===== src/rtl/maxpool_pkg.sv =====
// Shared definitions for the stream demultiplexer: width/row defaults and channel encodings.
package maxpool_pkg;

    localparam int DATA_WIDHT_DEF = 8;
    localparam int ROW_LEN_DEF    = 4;

    typedef enum logic {
        CH_A = 1'b0,
        CH_B = 1'b1
    } channel_e;

endpackage : maxpool_pkg


===== src/rtl/demux_stream_out_slot.sv =====
// One-entry output register slice: accepts a word on load, presents it until the sink drains it.
module out_slot #(
    parameter int WIDTH = 8
) (
    input  logic             clk,
    input  logic             rst_n,
    input  logic             load,
    input  logic [WIDTH-1:0] data_in,
    input  logic             ready,
    output logic [WIDTH-1:0] data,
    output logic             valid,
    output logic             free
);

    // Free when empty, or when the current word leaves on this edge.
    assign free = !valid || ready;

    always_ff @(posedge clk or negedge rst_n) begin
        if (!rst_n) begin
            valid <= 1'b0;
            data  <= '0;
        end else if (load) begin
            valid <= 1'b1;
            data  <= data_in;
        end else if (ready) begin
            valid <= 1'b0;
        end
    end

endmodule : out_slot


===== src/rtl/demux_stream.sv =====
// Two-way stream demultiplexer with per-channel one-entry output slots.
// Build macro DEMUX_AUTO_SEL_EN: channel chosen by an internal row counter instead of Select.
module demux_stream
    import maxpool_pkg::*;
#(
    parameter int DATA_WIDHT = DATA_WIDHT_DEF,
    parameter int ROW_LEN    = ROW_LEN_DEF
) (
    input  logic                  clk,
    input  logic                  rst_n,
    input  logic [DATA_WIDHT-1:0] Data_In,
    input  logic                  In_Valid,
    output logic                  In_Ready,
    input  logic                  Select,
    output logic [DATA_WIDHT-1:0] Data_A,
    output logic                  A_Valid,
    input  logic                  A_Ready,
    output logic [DATA_WIDHT-1:0] Data_B,
    output logic                  B_Valid,
    input  logic                  B_Ready,
    output logic                  Sel_State
);

    channel_e eff_ch;
    logic     a_free;
    logic     b_free;
    logic     xfer;
    logic     load_a;
    logic     load_b;

`ifdef DEMUX_AUTO_SEL_EN
    channel_e   sel_q;
    logic [7:0] beat_cnt;
    logic       unused_select;

    assign unused_select = Select;

    // Counter and select only move on an accepted beat, so stalls freeze the row position.
    always_ff @(posedge clk or negedge rst_n) begin
        if (!rst_n) begin
            beat_cnt <= '0;
            sel_q    <= CH_A;
        end else if (xfer) begin
            if (beat_cnt == 8'(ROW_LEN - 1)) begin
                beat_cnt <= '0;
                sel_q    <= (sel_q == CH_A) ? CH_B : CH_A;
            end else begin
                beat_cnt <= beat_cnt + 8'd1;
            end
        end
    end

    assign eff_ch = sel_q;
`else
    assign eff_ch = channel_e'(Select);
`endif

    assign Sel_State = logic'(eff_ch);

    always_comb begin
        In_Ready = 1'b0;
        if (rst_n) begin
            In_Ready = (eff_ch == CH_A) ? a_free : b_free;
        end
    end

    assign xfer   = In_Valid && In_Ready;
    assign load_a = xfer && (eff_ch == CH_A);
    assign load_b = xfer && (eff_ch == CH_B);

    out_slot #(.WIDTH(DATA_WIDHT)) u_slot_a (
        .clk     (clk),
        .rst_n   (rst_n),
        .load    (load_a),
        .data_in (Data_In),
        .ready   (A_Ready),
        .data    (Data_A),
        .valid   (A_Valid),
        .free    (a_free)
    );

    out_slot #(.WIDTH(DATA_WIDHT)) u_slot_b (
        .clk     (clk),
        .rst_n   (rst_n),
        .load    (load_b),
        .data_in (Data_In),
        .ready   (B_Ready),
        .data    (Data_B),
        .valid   (B_Valid),
        .free    (b_free)
    );

endmodule : demux_stream


===== config.mk =====
export PLATFORM = asap7
export DESIGN_NAME = demux_stream
export DESIGN_NICKNAME = d
export VERILOG_FILES = /design/src/rtl/maxpool_pkg.sv /design/src/rtl/demux_stream_out_slot.sv /design/src/rtl/demux_stream.sv
export SDC_FILE = /design/constraint.sdc
export NUM_CORES = 1
export LEC_CHECK = 0
export BUFFER_PORTS_ARGS = -buffer_cell BUFx2_ASAP7_75t_R
export CAP_MARGIN = 10
export CELL_PAD_IN_SITES_DETAIL_PLACEMENT = 1
export CELL_PAD_IN_SITES_GLOBAL_PLACEMENT = 1
export CORE_ASPECT_RATIO = 2
export CORE_MARGIN = 0.75
export CORE_UTILIZATION = 35
export CORNER = BC
export DETAILED_ROUTE_END_ITERATION = 10
export PLACE_DENSITY = 0.73
export SLEW_MARGIN = 20
export SYNTH_ARGS = -nofsm -noshare
export SYNTH_HDL_FRONTEND = slang
export SYNTH_SLANG_ARGS = --single-unit
export TNS_END_PERCENT = 30

===== constraint.sdc =====
# times in ps, capacitances in fF
create_clock -name clk -period 120 [get_ports clk]
set_input_delay 0 -clock clk [delete_from_list [all_inputs] [get_ports clk]]
set_output_delay 0 -clock clk [all_outputs]
set_load 1 [all_outputs]

# Word level (Yosys, flattened, before mapping)
# Index checks and enable logic that the tools add are counted.
word_totals:
  mem_bits_ro: 0
  register_bits: 18
  latchBits: 0
  n_memories: 0
  ram_bits: 0
classes:
  n_shift: 0
  n_div: 0
  muxes: 6
  n_lt_le_gt_ge: 0
  add_sub_neg: 0
  bitwise_logic: 1
  mul: 0
  n_reduce_logical: 9
  n_eq_ne: 0
op_table:
  columns: ["cell", "n"]
  rows:
  - ["2-to-1 mux 1 bit", 6]
  - ["nonzero test 2 bit", 2]
  - ["logical AND 1 bit", 3]
  - ["logical NOT 1 bit", 2]
  - ["logical OR 1 bit", 2]
  - ["inverter 1 bit", 1]

# Depth between registers and ports, before layout
# Gate-level depths: netlist of the first run.
depth:
  ltp_word: 7
  depth_mapped: 4
  mapped_depth_nobuf: 3

# Cells and area by module
# From an unflattened synthesis of the first run, not the netlist that was laid out.
unflattened:
  hier_cells: 83
  area_unflattened_um2: 11.883
modules_own_cells:
  columns: ["module", "n_inst", "area_each_um2", "cells_per_inst", "seq_area_each_um2"]
  rows:
  - ["out_slot", 2, 5.599, 38, 3.412]
  - ["demux_stream", 1, 0.685, 7, 0.000]

# Least setup slack after synthesis of the first run
# Ideal clock, no wire load.
synth_timing:
  path_kind: "register to register"
  from: "reg u_slot_a.valid"
  to: "reg u_slot_a.data[0]"
  t_required_ps: 105.4
  synth_period_minus_slack_ps: 130.1
  arrival_time_ps: 115.4
  setup_slack_ps: -10.1
  path_stages_with_launch: 5
  path_cell_list: "DFFASRHQNx1 > OA211x2 > BUFx6f > AND2x4 > AO21x2"
synth_between:
  elab_chain_cells: 6
synth_rtl:
  columns: ["element", "line_no", "text"]
  rows:
  - ["start, declared", "demux_stream_out_slot.sv:11", "output logic valid,"]
  - ["start signal, assigned", "demux_stream_out_slot.sv:20", "valid <= 1'b0;"]
  - ["start signal, assigned", "demux_stream_out_slot.sv:23", "valid <= 1'b1;"]
  - ["start signal, assigned", "demux_stream_out_slot.sv:26", "valid <= 1'b0;"]
  - ["logical NOT 1 bit", "demux_stream_out_slot.sv:16", "assign free = !valid || ready;"]
  - ["logical OR 1 bit", "demux_stream_out_slot.sv:16", null]
  - ["2-to-1 mux 1 bit", "demux_stream.sv:63", "In_Ready = (eff_ch == CH_A) ? a_free : b_free;"]
  - ["2-to-1 mux 1 bit", "demux_stream.sv:62", "if (rst_n) begin"]
  - ["logical AND 1 bit", "demux_stream.sv:67", "assign xfer = In_Valid && In_Ready;"]
  - ["logical AND 1 bit", "demux_stream.sv:68", "assign load_a = xfer && (eff_ch == CH_A);"]
  - ["end signal, assigned", "demux_stream_out_slot.sv:24", "data <= data_in;"]
  - ["end, declared", "demux_stream_out_slot.sv:10", "output logic [WIDTH-1:0] data,"]
# No other way between the ends.
# A chain may end at the register's enable or synchronous reset.

# Worst setup path in the final report of the first run
layout_timing:
  from: "reg u_slot_b.valid"
  to: "out In_Ready"
layout_between:
  elab_chain_cells: 4
layout_rtl:
  columns: ["element", "line_no", "text"]
  rows:
  - ["start, declared", "demux_stream_out_slot.sv:11", null]
  - ["start signal, assigned", "demux_stream_out_slot.sv:20", null]
  - ["start signal, assigned", "demux_stream_out_slot.sv:23", null]
  - ["start signal, assigned", "demux_stream_out_slot.sv:26", null]
  - ["logical NOT 1 bit", "demux_stream_out_slot.sv:16", null]
  - ["logical OR 1 bit", "demux_stream_out_slot.sv:16", null]
  - ["2-to-1 mux 1 bit", "demux_stream.sv:63", null]
  - ["2-to-1 mux 1 bit", "demux_stream.sv:62", null]
  - ["end, declared", "demux_stream.sv:13", "output logic In_Ready,"]
# No other way between the ends.

==> flow_metrics.py, run 1 <==
metrics = {
    "run_status": {
        "outcome": "complete, but fails checks",
        "violations": "setup timing",
    },
    "sta": {
        "period_share_pct": 116,
        "fmax_ghz": 7.17,
        "setup_ws_ps": -19.5,
        "rsz0062_at_grt": "true",
        "slew_headroom_pct": 86.4,
        "finalSetupViolations": 18,
        "period_needed_ps": 140,
        "finalHoldViolations": 0,
        "tightest_slew_ps": 43.7,
        "fin_worst_skew_ps": 2.04,
        "drv_slew": 0,
    },
    "cts": {
        "clk_latency_ps": 33,
        "cts_tree": "built",
        "cts_made_buffers": 3,
        "clkTransAtPathRegs_ps": 22,
        "cts.htree.levels": 1,
        "clock_path_buffers": 2,
        "cts.sinks": 18,
        "root_buffer": "BUFx2",
    },
    "worst_setup_path": {
        "end_kind": "output port",
        "rrSetupSlack_ps": -8,
        "path_class": "flop to output port",
        "cp_slowest_cell": "DFFASRHQNx1",
        "worst_ep_required_time_ps": 120,
        "max_stage_delay_ps": 45,
        "cp-start-kind": "flop",
        "critPathMaxFanout": 2,
        "arrival_ps": 140,
        "cpMostUsedCell": "BUFx3",
        "worstPathCellList": "BUFx3, OR3x1, AND3x1, BUFx3",
    },
    "flow_run": {
        "max_cap_viol_count": 0,
    },
    "yosys": {
        "synth_cells": 85,
        "synth.distinct_cells": 13,
        "avgSynthCellArea_sq_um": 0.150,
        "seq_area_frac_synth_pct": 53.5,
        "synth_top_area_share_pct": 53.5,
        "syn-cell-area_sq_um": 12.7,
        "synth_area_leaders": "DFFASRHQNx1 54%, AOI21x1 15%, AO21x2 14%",
        "synth-seq-cells": 18,
        "yosys_warnings": 1,
        "yosysTopAreaCell": "DFFASRHQNx1",
    },
    "grt": {
        "grtUsageTotal_pct": 7.53,
        "grt-ovfl-total": 0,
        "grt_pass1_vias": 1156,
        "grt_max_degree": 19,
        "grt_pass1_wl_um": 536,
    },
    "cells_and_area": {
        "area_growth_pct": 60.3,
        "fill_cells": 292,
        "drive_gt1_share_pct": 56.0,
        "diodes": 0,
        "fin_nets": 184,
    },
    "floorplan": {
        "die_area_sq_um": 57.8,
        "dieHeight_um": 10.0,
        "ios": 34,
        "die_w_um": 5.77,
        "start_util_pct": 36.1,
        "rows": 31,
        "coreArea_sq_um": 35.3,
    },
    "drt": {
        "drt_iter0_drc": 23,
        "wirelength_um": 315,
        "wire_per_inst_um": 1.37,
        "firstDrtPassIters": 2,
        "antenna_left": 0,
        "vias": 1056,
        "drc": 0,
        "viasPerCell": 4.59,
    },
    "power": {
        "power_density_nw_per_um2": 29500,
        "worst_ir_drop_vdd_mv": 6.56,
        "total_power_uw": 603,
        "p_leak_uw": 0.00867,
    },
    "placement": {
        "io_buffers": 33,
        "place_congestion": 0.500,
        "dp_hpwl_um": 241,
        "pre_cts_ws_ps": -5.44,
    },
    "worst_hold_path": {
        "holdCritPathClass": "input port to flop",
    },
}
critical path, delay by kind of cell (launching register included):
| kind | cells | cell delay, ps |
|---|---|---|
| buf+inv | 2 | 29 |
| simple gates | 2 | 32 |
| flops | 1 | 45 |
report_power, final:
part	total (uW)	internal, uW	switching (uW)
logic	228	134	94.1
clock network	102	34.3	68.2
registers	272	238	33.8
worst paths after layout:
check / start / endpoint / cells after the start
min in group asynchronous: rst_n / u_slot_a.valid / 5
max: u_slot_b.valid / In_Ready / 4
min reg2reg: u_slot_b.data[4] / u_slot_b.data[4] / 2
max in group asynchronous: rst_n / u_slot_b.data[5] / 5
min: Data_In[3] / u_slot_b.data[3] / 4
max reg2reg: u_slot_a.valid / u_slot_a.data[2] / 4
placed cells by master (no fill, tap or decap), drive strengths merged:
cell       count
INV           21
OR3            2
AND3           1
AO21          18
OA211          2
DFFASRHQN     18
AOI21         16
AND2           2
TIEHI         18
BUF           70
synth_stat cells:
library cell	n
AND2x4	2
AND3x1	1
AO21x2	18
AOI21x1	16
BUFx2	1
BUFx3	1
BUFx6f	2
DFFASRHQNx1	18
INVx1	20
INVx2	1
OA211x2	2
OR3x1	2
TIEHIx1	1
metal layers:
metal	vias to the layer above	track usage [%]	wire length [um]
M7	-	0	0
M6	0	0	0
M5	0	3.90	19
M4	23	2.18	14
M3	43	18.1	184
M2	572	12.1	97
M1	418	-	-
layout make-up:
| class | instances | area, sq um | area share, % |
|---|---|---|---|
| clock buffer | 3 | 0.219 | 1.07 |
| timing repair buffer | 67 | 5.35 | 26.2 |
| inverter | 21 | 0.948 | 4.64 |
| tap | 62 | 1.81 | 8.85 |
| multi-input combinational | 41 | 4.49 | 22.0 |
| sequential | 18 | 6.82 | 33.4 |
| tie | 18 | 0.787 | 3.85 |
through the flow:
stage | cell area (sq um) | cells | hold WS [ps] | util (%) | setup TNS (ps)
3_3_place_gp | 18.2 | 201 | -3.22 | 51.6 | -40.1
6_report | 20.4 | 230 | 3.50 | 57.9 | -132
2_1_floorplan | 13.5 | 102 | -16.9 | - | -150
4_1_cts | 20.3 | 229 | 2.89 | 57.5 | -120
3_5_place_dp | 18.2 | 201 | -2.53 | 51.6 | -71.5
5_1_grt | 20.4 | 230 | 1.79 | 57.9 | -219
logic make-up (layout without fill, tap and decap cells):
kind of cell           Yosys count  count (layout)  synth area share (%)
AOI/OAI and AO/OA               36              36                  30.9
buffers and inverters           25              91                  10.9
DFF                             18              18                  53.5
other                            1              18                 0.343
and+or+nand+nor                  5               5                  4.35
repair_timing:
item | in CTS | in global routing
hold endpoints to repair | 36 | 0
endpoints found under the setup margin | 17 | 21
hold buffers | 24 | 0
gates resized for setup | 3 | 1
pin swaps | 3 | 0
setup buffers | 1 | 1
flip-flops by register name, summed over array words and instances (netlist names):
register        flops
u_slot_a.data       8
u_slot_a.valid      1
u_slot_b.data       8
u_slot_b.valid      1
No activity file was read; power rests on OpenSTA's default activity.
==> run 2, diff against run 1 <==
- TNS_END_PERCENT: 30 -> 1
==> run 2 against run 1 <==
The run still ends with setup timing unresolved. Sequential cell count did not move. Non-clock buffer count fell by 1. Final cell count fell by 0.43%. Largest power group unchanged. Die area did not move. Global-route usage did not move. Worst hold slack got worse by 0.084 ps. Combinational power barely moved. Sequential share of layout area rose by 0.24 points. Utilization fell by 0.41 points. Via count fell by 1.1%. Sequential power barely moved. First-iteration DRC count fell by 4.3%.
==> flow_metrics.py, run 2 (synthesis results as in run 1) <==
metrics = {
    "cells_and_area": {
        "diodes": 0,
        "mostFrequentLayoutCells": "58 x BUFx2, 19 x INVx1, 18 x AO21x2, 18 x DFFASRHQNx1, 18 x TIEHIx1",
        "area_growth_pct": 59.2,
        "final_common_cell": "BUFx2",
        "post-route-util_pct": 57.5,
        "finalNonFillerCells": 229,
        "reg_top3": "u_slot_a.data (8), u_slot_b.data (8)",
        "drive_gt1_share_pct": 55.7,
        "fin_nets": 183,
    },
    "grt": {
        "grtUsageTotal_pct": 7.53,
        "grt_pass1_wl_um": 536,
        "grt_max_degree": 19,
        "grt_pass1_vias": 1156,
        "grt-ovfl-total": 0,
    },
    "placement": {
        "io_buffers": 33,
        "place_congestion": 0.500,
        "dp_hpwl_um": 241,
        "pre_cts_ws_ps": -5.44,
        "dpl.cell_count": 201,
    },
    "sta": {
        "fin_worst_skew_ps": 1.98,
        "rsz0062_at_grt": "true",
        "finalHoldViolations": 0,
        "period_share_pct": 116,
        "whs_ps": 3.41,
        "slew_headroom_pct": 86.4,
        "tightest_slew_ps": 43.7,
        "fmax_ghz": 7.17,
        "finalSetupViolations": 18,
        "setup_ws_ps": -19.5,
        "drv_slew": 0,
        "period_needed_ps": 140,
    },
    "cts": {
        "cts.htree.levels": 1,
        "clkTransAtPathRegs_ps": 22,
        "clk_latency_ps": 33,
        "root_buffer": "BUFx2",
        "cts_tree": "built",
        "cts.sinks": 18,
        "cts_made_buffers": 3,
        "clock_path_buffers": 2,
    },
    "floorplan": {
        "dieHeight_um": 10.0,
        "ios": 34,
        "die_area_sq_um": 57.8,
        "coreArea_sq_um": 35.3,
        "start_util_pct": 36.1,
        "rows": 31,
        "die_w_um": 5.77,
    },
    "worst_setup_path": {
        "cp-start-kind": "flop",
        "r2r_end": "u_slot_a.data[2]",
        "arrival_ps": 140,
        "end_kind": "output port",
        "crit_start": "u_slot_b.valid",
        "rr_startpoint": "u_slot_a.valid",
        "crit_end": "In_Ready",
        "path_class": "flop to output port",
        "rrSetupSlack_ps": -8,
        "reg2reg_depth": 4,
        "worst_ep_required_time_ps": 120,
        "critPathMaxFanout": 2,
    },
    "power": {
        "p_int_uw": 404,
        "comb_power_share_pct": 37.6,
        "p_leak_uw": 0.00846,
        "power_density_nw_per_um2": 29600,
        "clkPwrFrac_pct": 17.1,
        "pwr-share-seq_pct": 45.3,
        "p_sw_uw": 196,
        "worst_ir_drop_vdd_mv": 6.57,
        "swShare_pct": 32.6,
    },
    "drt": {
        "viasPerCell": 4.56,
        "drt_iter0_drc": 22,
        "antenna_left": 0,
        "drc": 0,
        "firstDrtPassIters": 2,
        "vias": 1044,
        "wirelength_um": 315,
        "wire_per_inst_um": 1.38,
    },
    "run_status": {
        "outcome": "complete, but fails checks",
        "violations": "setup timing",
    },
    "flow_run": {
        "max_cap_viol_count": 0,
    },
    "worst_hold_path": {
        "holdCritPathClass": "input port to flop",
        "hp-start": "Data_In[3]",
    },
}
## run 2: cell type report
cell class	instances	area [sq um]
clock buffers	3	0.219
fillers	292	15.0
inverters	21	0.948
multi-input cells	41	4.49
flip-flops and latches	18	6.82
well taps	62	1.81
tie cells	18	0.787
repair buffers	66	5.21
## run 2: through the flow
step                      power (uW)  setup TNS, ps  instance area, sq um
after floorplan                  398           -150                  13.5
final                            600           -120                  20.3
after CTS                        605           -120                  20.3
after detailed placement         487          -71.5                  18.2
after global routing             626           -209                  20.3
after global placement           481          -40.1                  18.2
## run 2: worst max-delay path: stages (launching register included)
cell	delay (ps)
DFFASRHQNx1	45
BUFx3	17
OR3x1	18
AND3x1	13
BUFx3	13
## run 2: layer usage
layer / wire length (um) / track usage, % / share of wire [%] / up-vias
M1: - / - / - / 416
M2: 98 / 12.1 / 31 / 562
M7: 0 / 0 / 0 / -
M5: 19 / 3.90 / 6.0 / 0
M4: 14 / 2.18 / 4.4 / 23
M6: 0 / 0 / 0 / 0
M3: 183 / 18.1 / 58 / 43
## run 2: power groups by stage
| stage | registers [uW] | logic, uW | clock network, uW |
|---|---|---|---|
| floorplan | 274 | 124 | 0 |
| global placement | 277 | 204 | 0 |
| detailed placement | 279 | 208 | 0 |
| CTS | 273 | 228 | 104 |
| global route | 276 | 239 | 112 |
| finish | 272 | 226 | 103 |
## run 2: how the worst min path moves through the flow
stage                             to  slack, ps  cells after the start
finish              u_slot_b.data[3]          3                      4
global route        u_slot_b.data[3]          2                      4
CTS                 u_slot_b.data[4]          3                      4
detailed placement    u_slot_a.valid         -3                      1
global placement      u_slot_a.valid         -3                      1
floorplan           u_slot_a.data[0]        -17                      0
## run 2: timing repair
action / in CTS / in global routing
hold buffers: 24 / 0
endpoints found under the hold margin: 36 / 0
setup endpoints to repair: 17 / 21
resized for setup: 3 / 0
setup buffers: 1 / 0
pin swaps: 3 / 0
==> run 3, diff against run 2 <==
- ABC_AREA: not set -> 1
- PLACE_DENSITY: 0.73 -> 0.72
- SKIP_CTS_REPAIR_TIMING: not set -> 1
==> run 3 against run 2 <==
The run still ends with setup timing unresolved. Sequential power is essentially flat. Sequential cell count is the same. Register-to-register slack lost 22 ps. Non-clock buffer count grew 6. Largest cell class unchanged.
==> flow_metrics.py, run 3 <==
metrics = {
    "placement": {
        "io_buffers": 33,
        "dpl.cell_count": 214,
        "pre_cts_ws_ps": -29.7,
        "dp_hpwl_um": 239,
        "place_congestion": 0.486,
    },
    "worst_hold_path": {
        "holdCritPathClass": "input port to flop",
    },
    "sta": {
        "tns_ps": -461,
        "finalSetupViolations": 19,
        "drv_slew": 0,
        "setup_ws_ps": -29.4,
        "whs_ps": 2.17,
        "fmax_ghz": 6.69,
        "finalHoldViolations": 0,
        "period_share_pct": 125,
        "fin_worst_skew_ps": 2.47,
        "period_needed_ps": 149,
        "tightest_slew_ps": 42.2,
        "rsz0062_at_grt": "true",
        "slew_headroom_pct": 86.8,
    },
    "cells_and_area": {
        "fin_nets": 199,
        "mostFrequentLayoutCells": "63 x BUFx2, 20 x INVx1, 18 x NOR2x1, 18 x DFFASRHQNx1, 18 x TIEHIx1",
        "fill_cells": 313,
        "final_common_cell": "BUFx2",
        "diodes": 0,
        "reg_top3": "u_slot_a.data (8), u_slot_b.data (8)",
        "area_growth_pct": 61.3,
        "post-route-util_pct": 58.1,
        "drive_gt1_share_pct": 45.1,
        "finalNonFillerCells": 248,
    },
    "drt": {
        "viasPerCell": 4.48,
        "wirelength_um": 312,
        "antenna_left": 0,
        "wl_m3_um": 188,
        "drt-m2-wl_um": 90,
        "wl_m4_um": 21,
        "drt_iter0_drc": 4,
        "wire_per_inst_um": 1.26,
        "vias": 1111,
        "firstDrtPassIters": 2,
        "drc": 0,
    },
    "worst_setup_path": {
        "cp-start-kind": "flop",
        "arrival_ps": 170,
        "path_class": "flop to flop",
        "end_kind": "flop",
        "critPathMaxFanout": 6,
        "cp_slowest_cell": "DFFASRHQNx1",
        "worst_ep_required_time_ps": 141,
        "crit_family": "simple AND/OR/NAND/NOR gates",
        "rrSetupSlack_ps": -29,
        "cp_num_buf_inv": 2,
        "worstPathCellList": "NOR2x1, INVx1, AND4x2, BUFx6f, NAND2x1, OAI21x1",
        "max_stage_delay_ps": 52,
    },
    "grt": {
        "grt_pass1_wl_um": 467,
        "grtUsageTotal_pct": 5.97,
        "grt-ovfl-total": 0,
        "grt_max_degree": 14,
        "grt_pass1_vias": 1109,
    },
    "floorplan": {
        "ios": 34,
        "die_area_sq_um": 60.9,
        "coreArea_sq_um": 37.8,
        "dieHeight_um": 10.3,
        "start_util_pct": 36.0,
        "rows": 32,
        "die_w_um": 5.91,
    },
    "cts": {
        "cts_tree": "built",
        "cts.htree.levels": 1,
        "clock_path_buffers": 2,
        "clkTransAtPathRegs_ps": 23,
        "root_buffer": "BUFx2",
        "cts.sinks": 18,
        "cts_made_buffers": 3,
        "clk_latency_ps": 33,
    },
    "yosys": {
        "yosys_warnings": 1,
        "synth-main-ff-cell": "DFFASRHQNx1",
        "avgSynthCellArea_sq_um": 0.142,
        "synth_most_common_cell": "INVx1",
        "syn-cell-area_sq_um": 13.6,
        "synth_top_area_share_pct": 50.2,
        "synth_cells": 96,
        "synth-seq-cells": 18,
        "synth_commonest_cells": "21 x INVx1, 18 x DFFASRHQNx1, 18 x NOR2x1",
        "synth.distinct_cells": 15,
        "yosysTopAreaCell": "DFFASRHQNx1",
        "synth_area_leaders": "DFFASRHQNx1 50%, NOR2x1 12%, OAI21x1 8.6%",
        "async_flop_share_pct": 100,
        "seq_area_frac_synth_pct": 50.2,
    },
    "power": {
        "power_density_nw_per_um2": 29400,
        "p_leak_uw": 0.00976,
        "worst_ir_drop_vdd_mv": 6.48,
    },
    "run_status": {
        "outcome": "complete, but fails checks",
        "violations": "setup timing",
    },
    "flow_run": {
        "max_cap_viol_count": 0,
    },
}
[run 3: logic make-up after synthesis]
group,after synthesis,synth area share [%]
DFF,18,50.2
other,1,0.322
and+or+nand+nor,28,19.6
AOI/OAI and AO/OA,22,18.9
buffers and inverters,27,11.0
[run 3: final cells by class]
type,instances,area (sq um),share of cell area (%)
inverter,22,0.991,4.52
multi-input combinational,50,5.42,24.7
timing repair buffer,72,5.66,25.8
clock buffer,4,0.394,1.79
tie,18,0.787,3.59
sequential,18,6.82,31.1
tap,64,1.87,8.50
[run 3: metrics by stage]
stage	total power, uW	cell area, sq um
after floorplan	396	14.6
after global placement	481	19.2
after detailed placement	486	19.2
after CTS	624	19.6
after global routing	672	21.9
final	644	21.9
[run 3: worst reg2reg max path: stages, from the launching register on]
cell	delay, ps
DFFASRHQNx1	52
NOR2x1	14
INVx1	8
AND4x2	29
BUFx6f	16
NAND2x1	12
OAI21x1	6
[run 3: report_power, final]
part | internal (uW) | switching, uW | leakage [uW]
registers | 251 | 24.7 | 0.00211
logic | 111 | 115 | 0.00737
clock network | 71.3 | 71.3 | 0.000283
[run 3: path summary, 6_finish.rpt]
check / cells past startpoint / end / from
hold reg to reg: 1 / u_slot_b.data[3] / u_slot_b.data[3]
setup / recovery: 6 / u_slot_b.data[7] / u_slot_b.valid
max in group asynchronous: 6 / u_slot_a.data[6] / rst_n
setup reg to reg: 6 / u_slot_b.data[7] / u_slot_b.valid
hold / removal: 5 / u_slot_b.data[1] / Data_In[1]
min in group asynchronous: 5 / u_slot_b.valid / rst_n
[run 3: routing by layer]
layer	global-route usage (%)	part of all wire, %	up-vias
M1	-	-	442
M2	9.90	29	600
M3	14.3	60	50
M4	1.99	6.7	19
M5	2.38	3.8	0
M6	0	0	0
M7	0	0	-
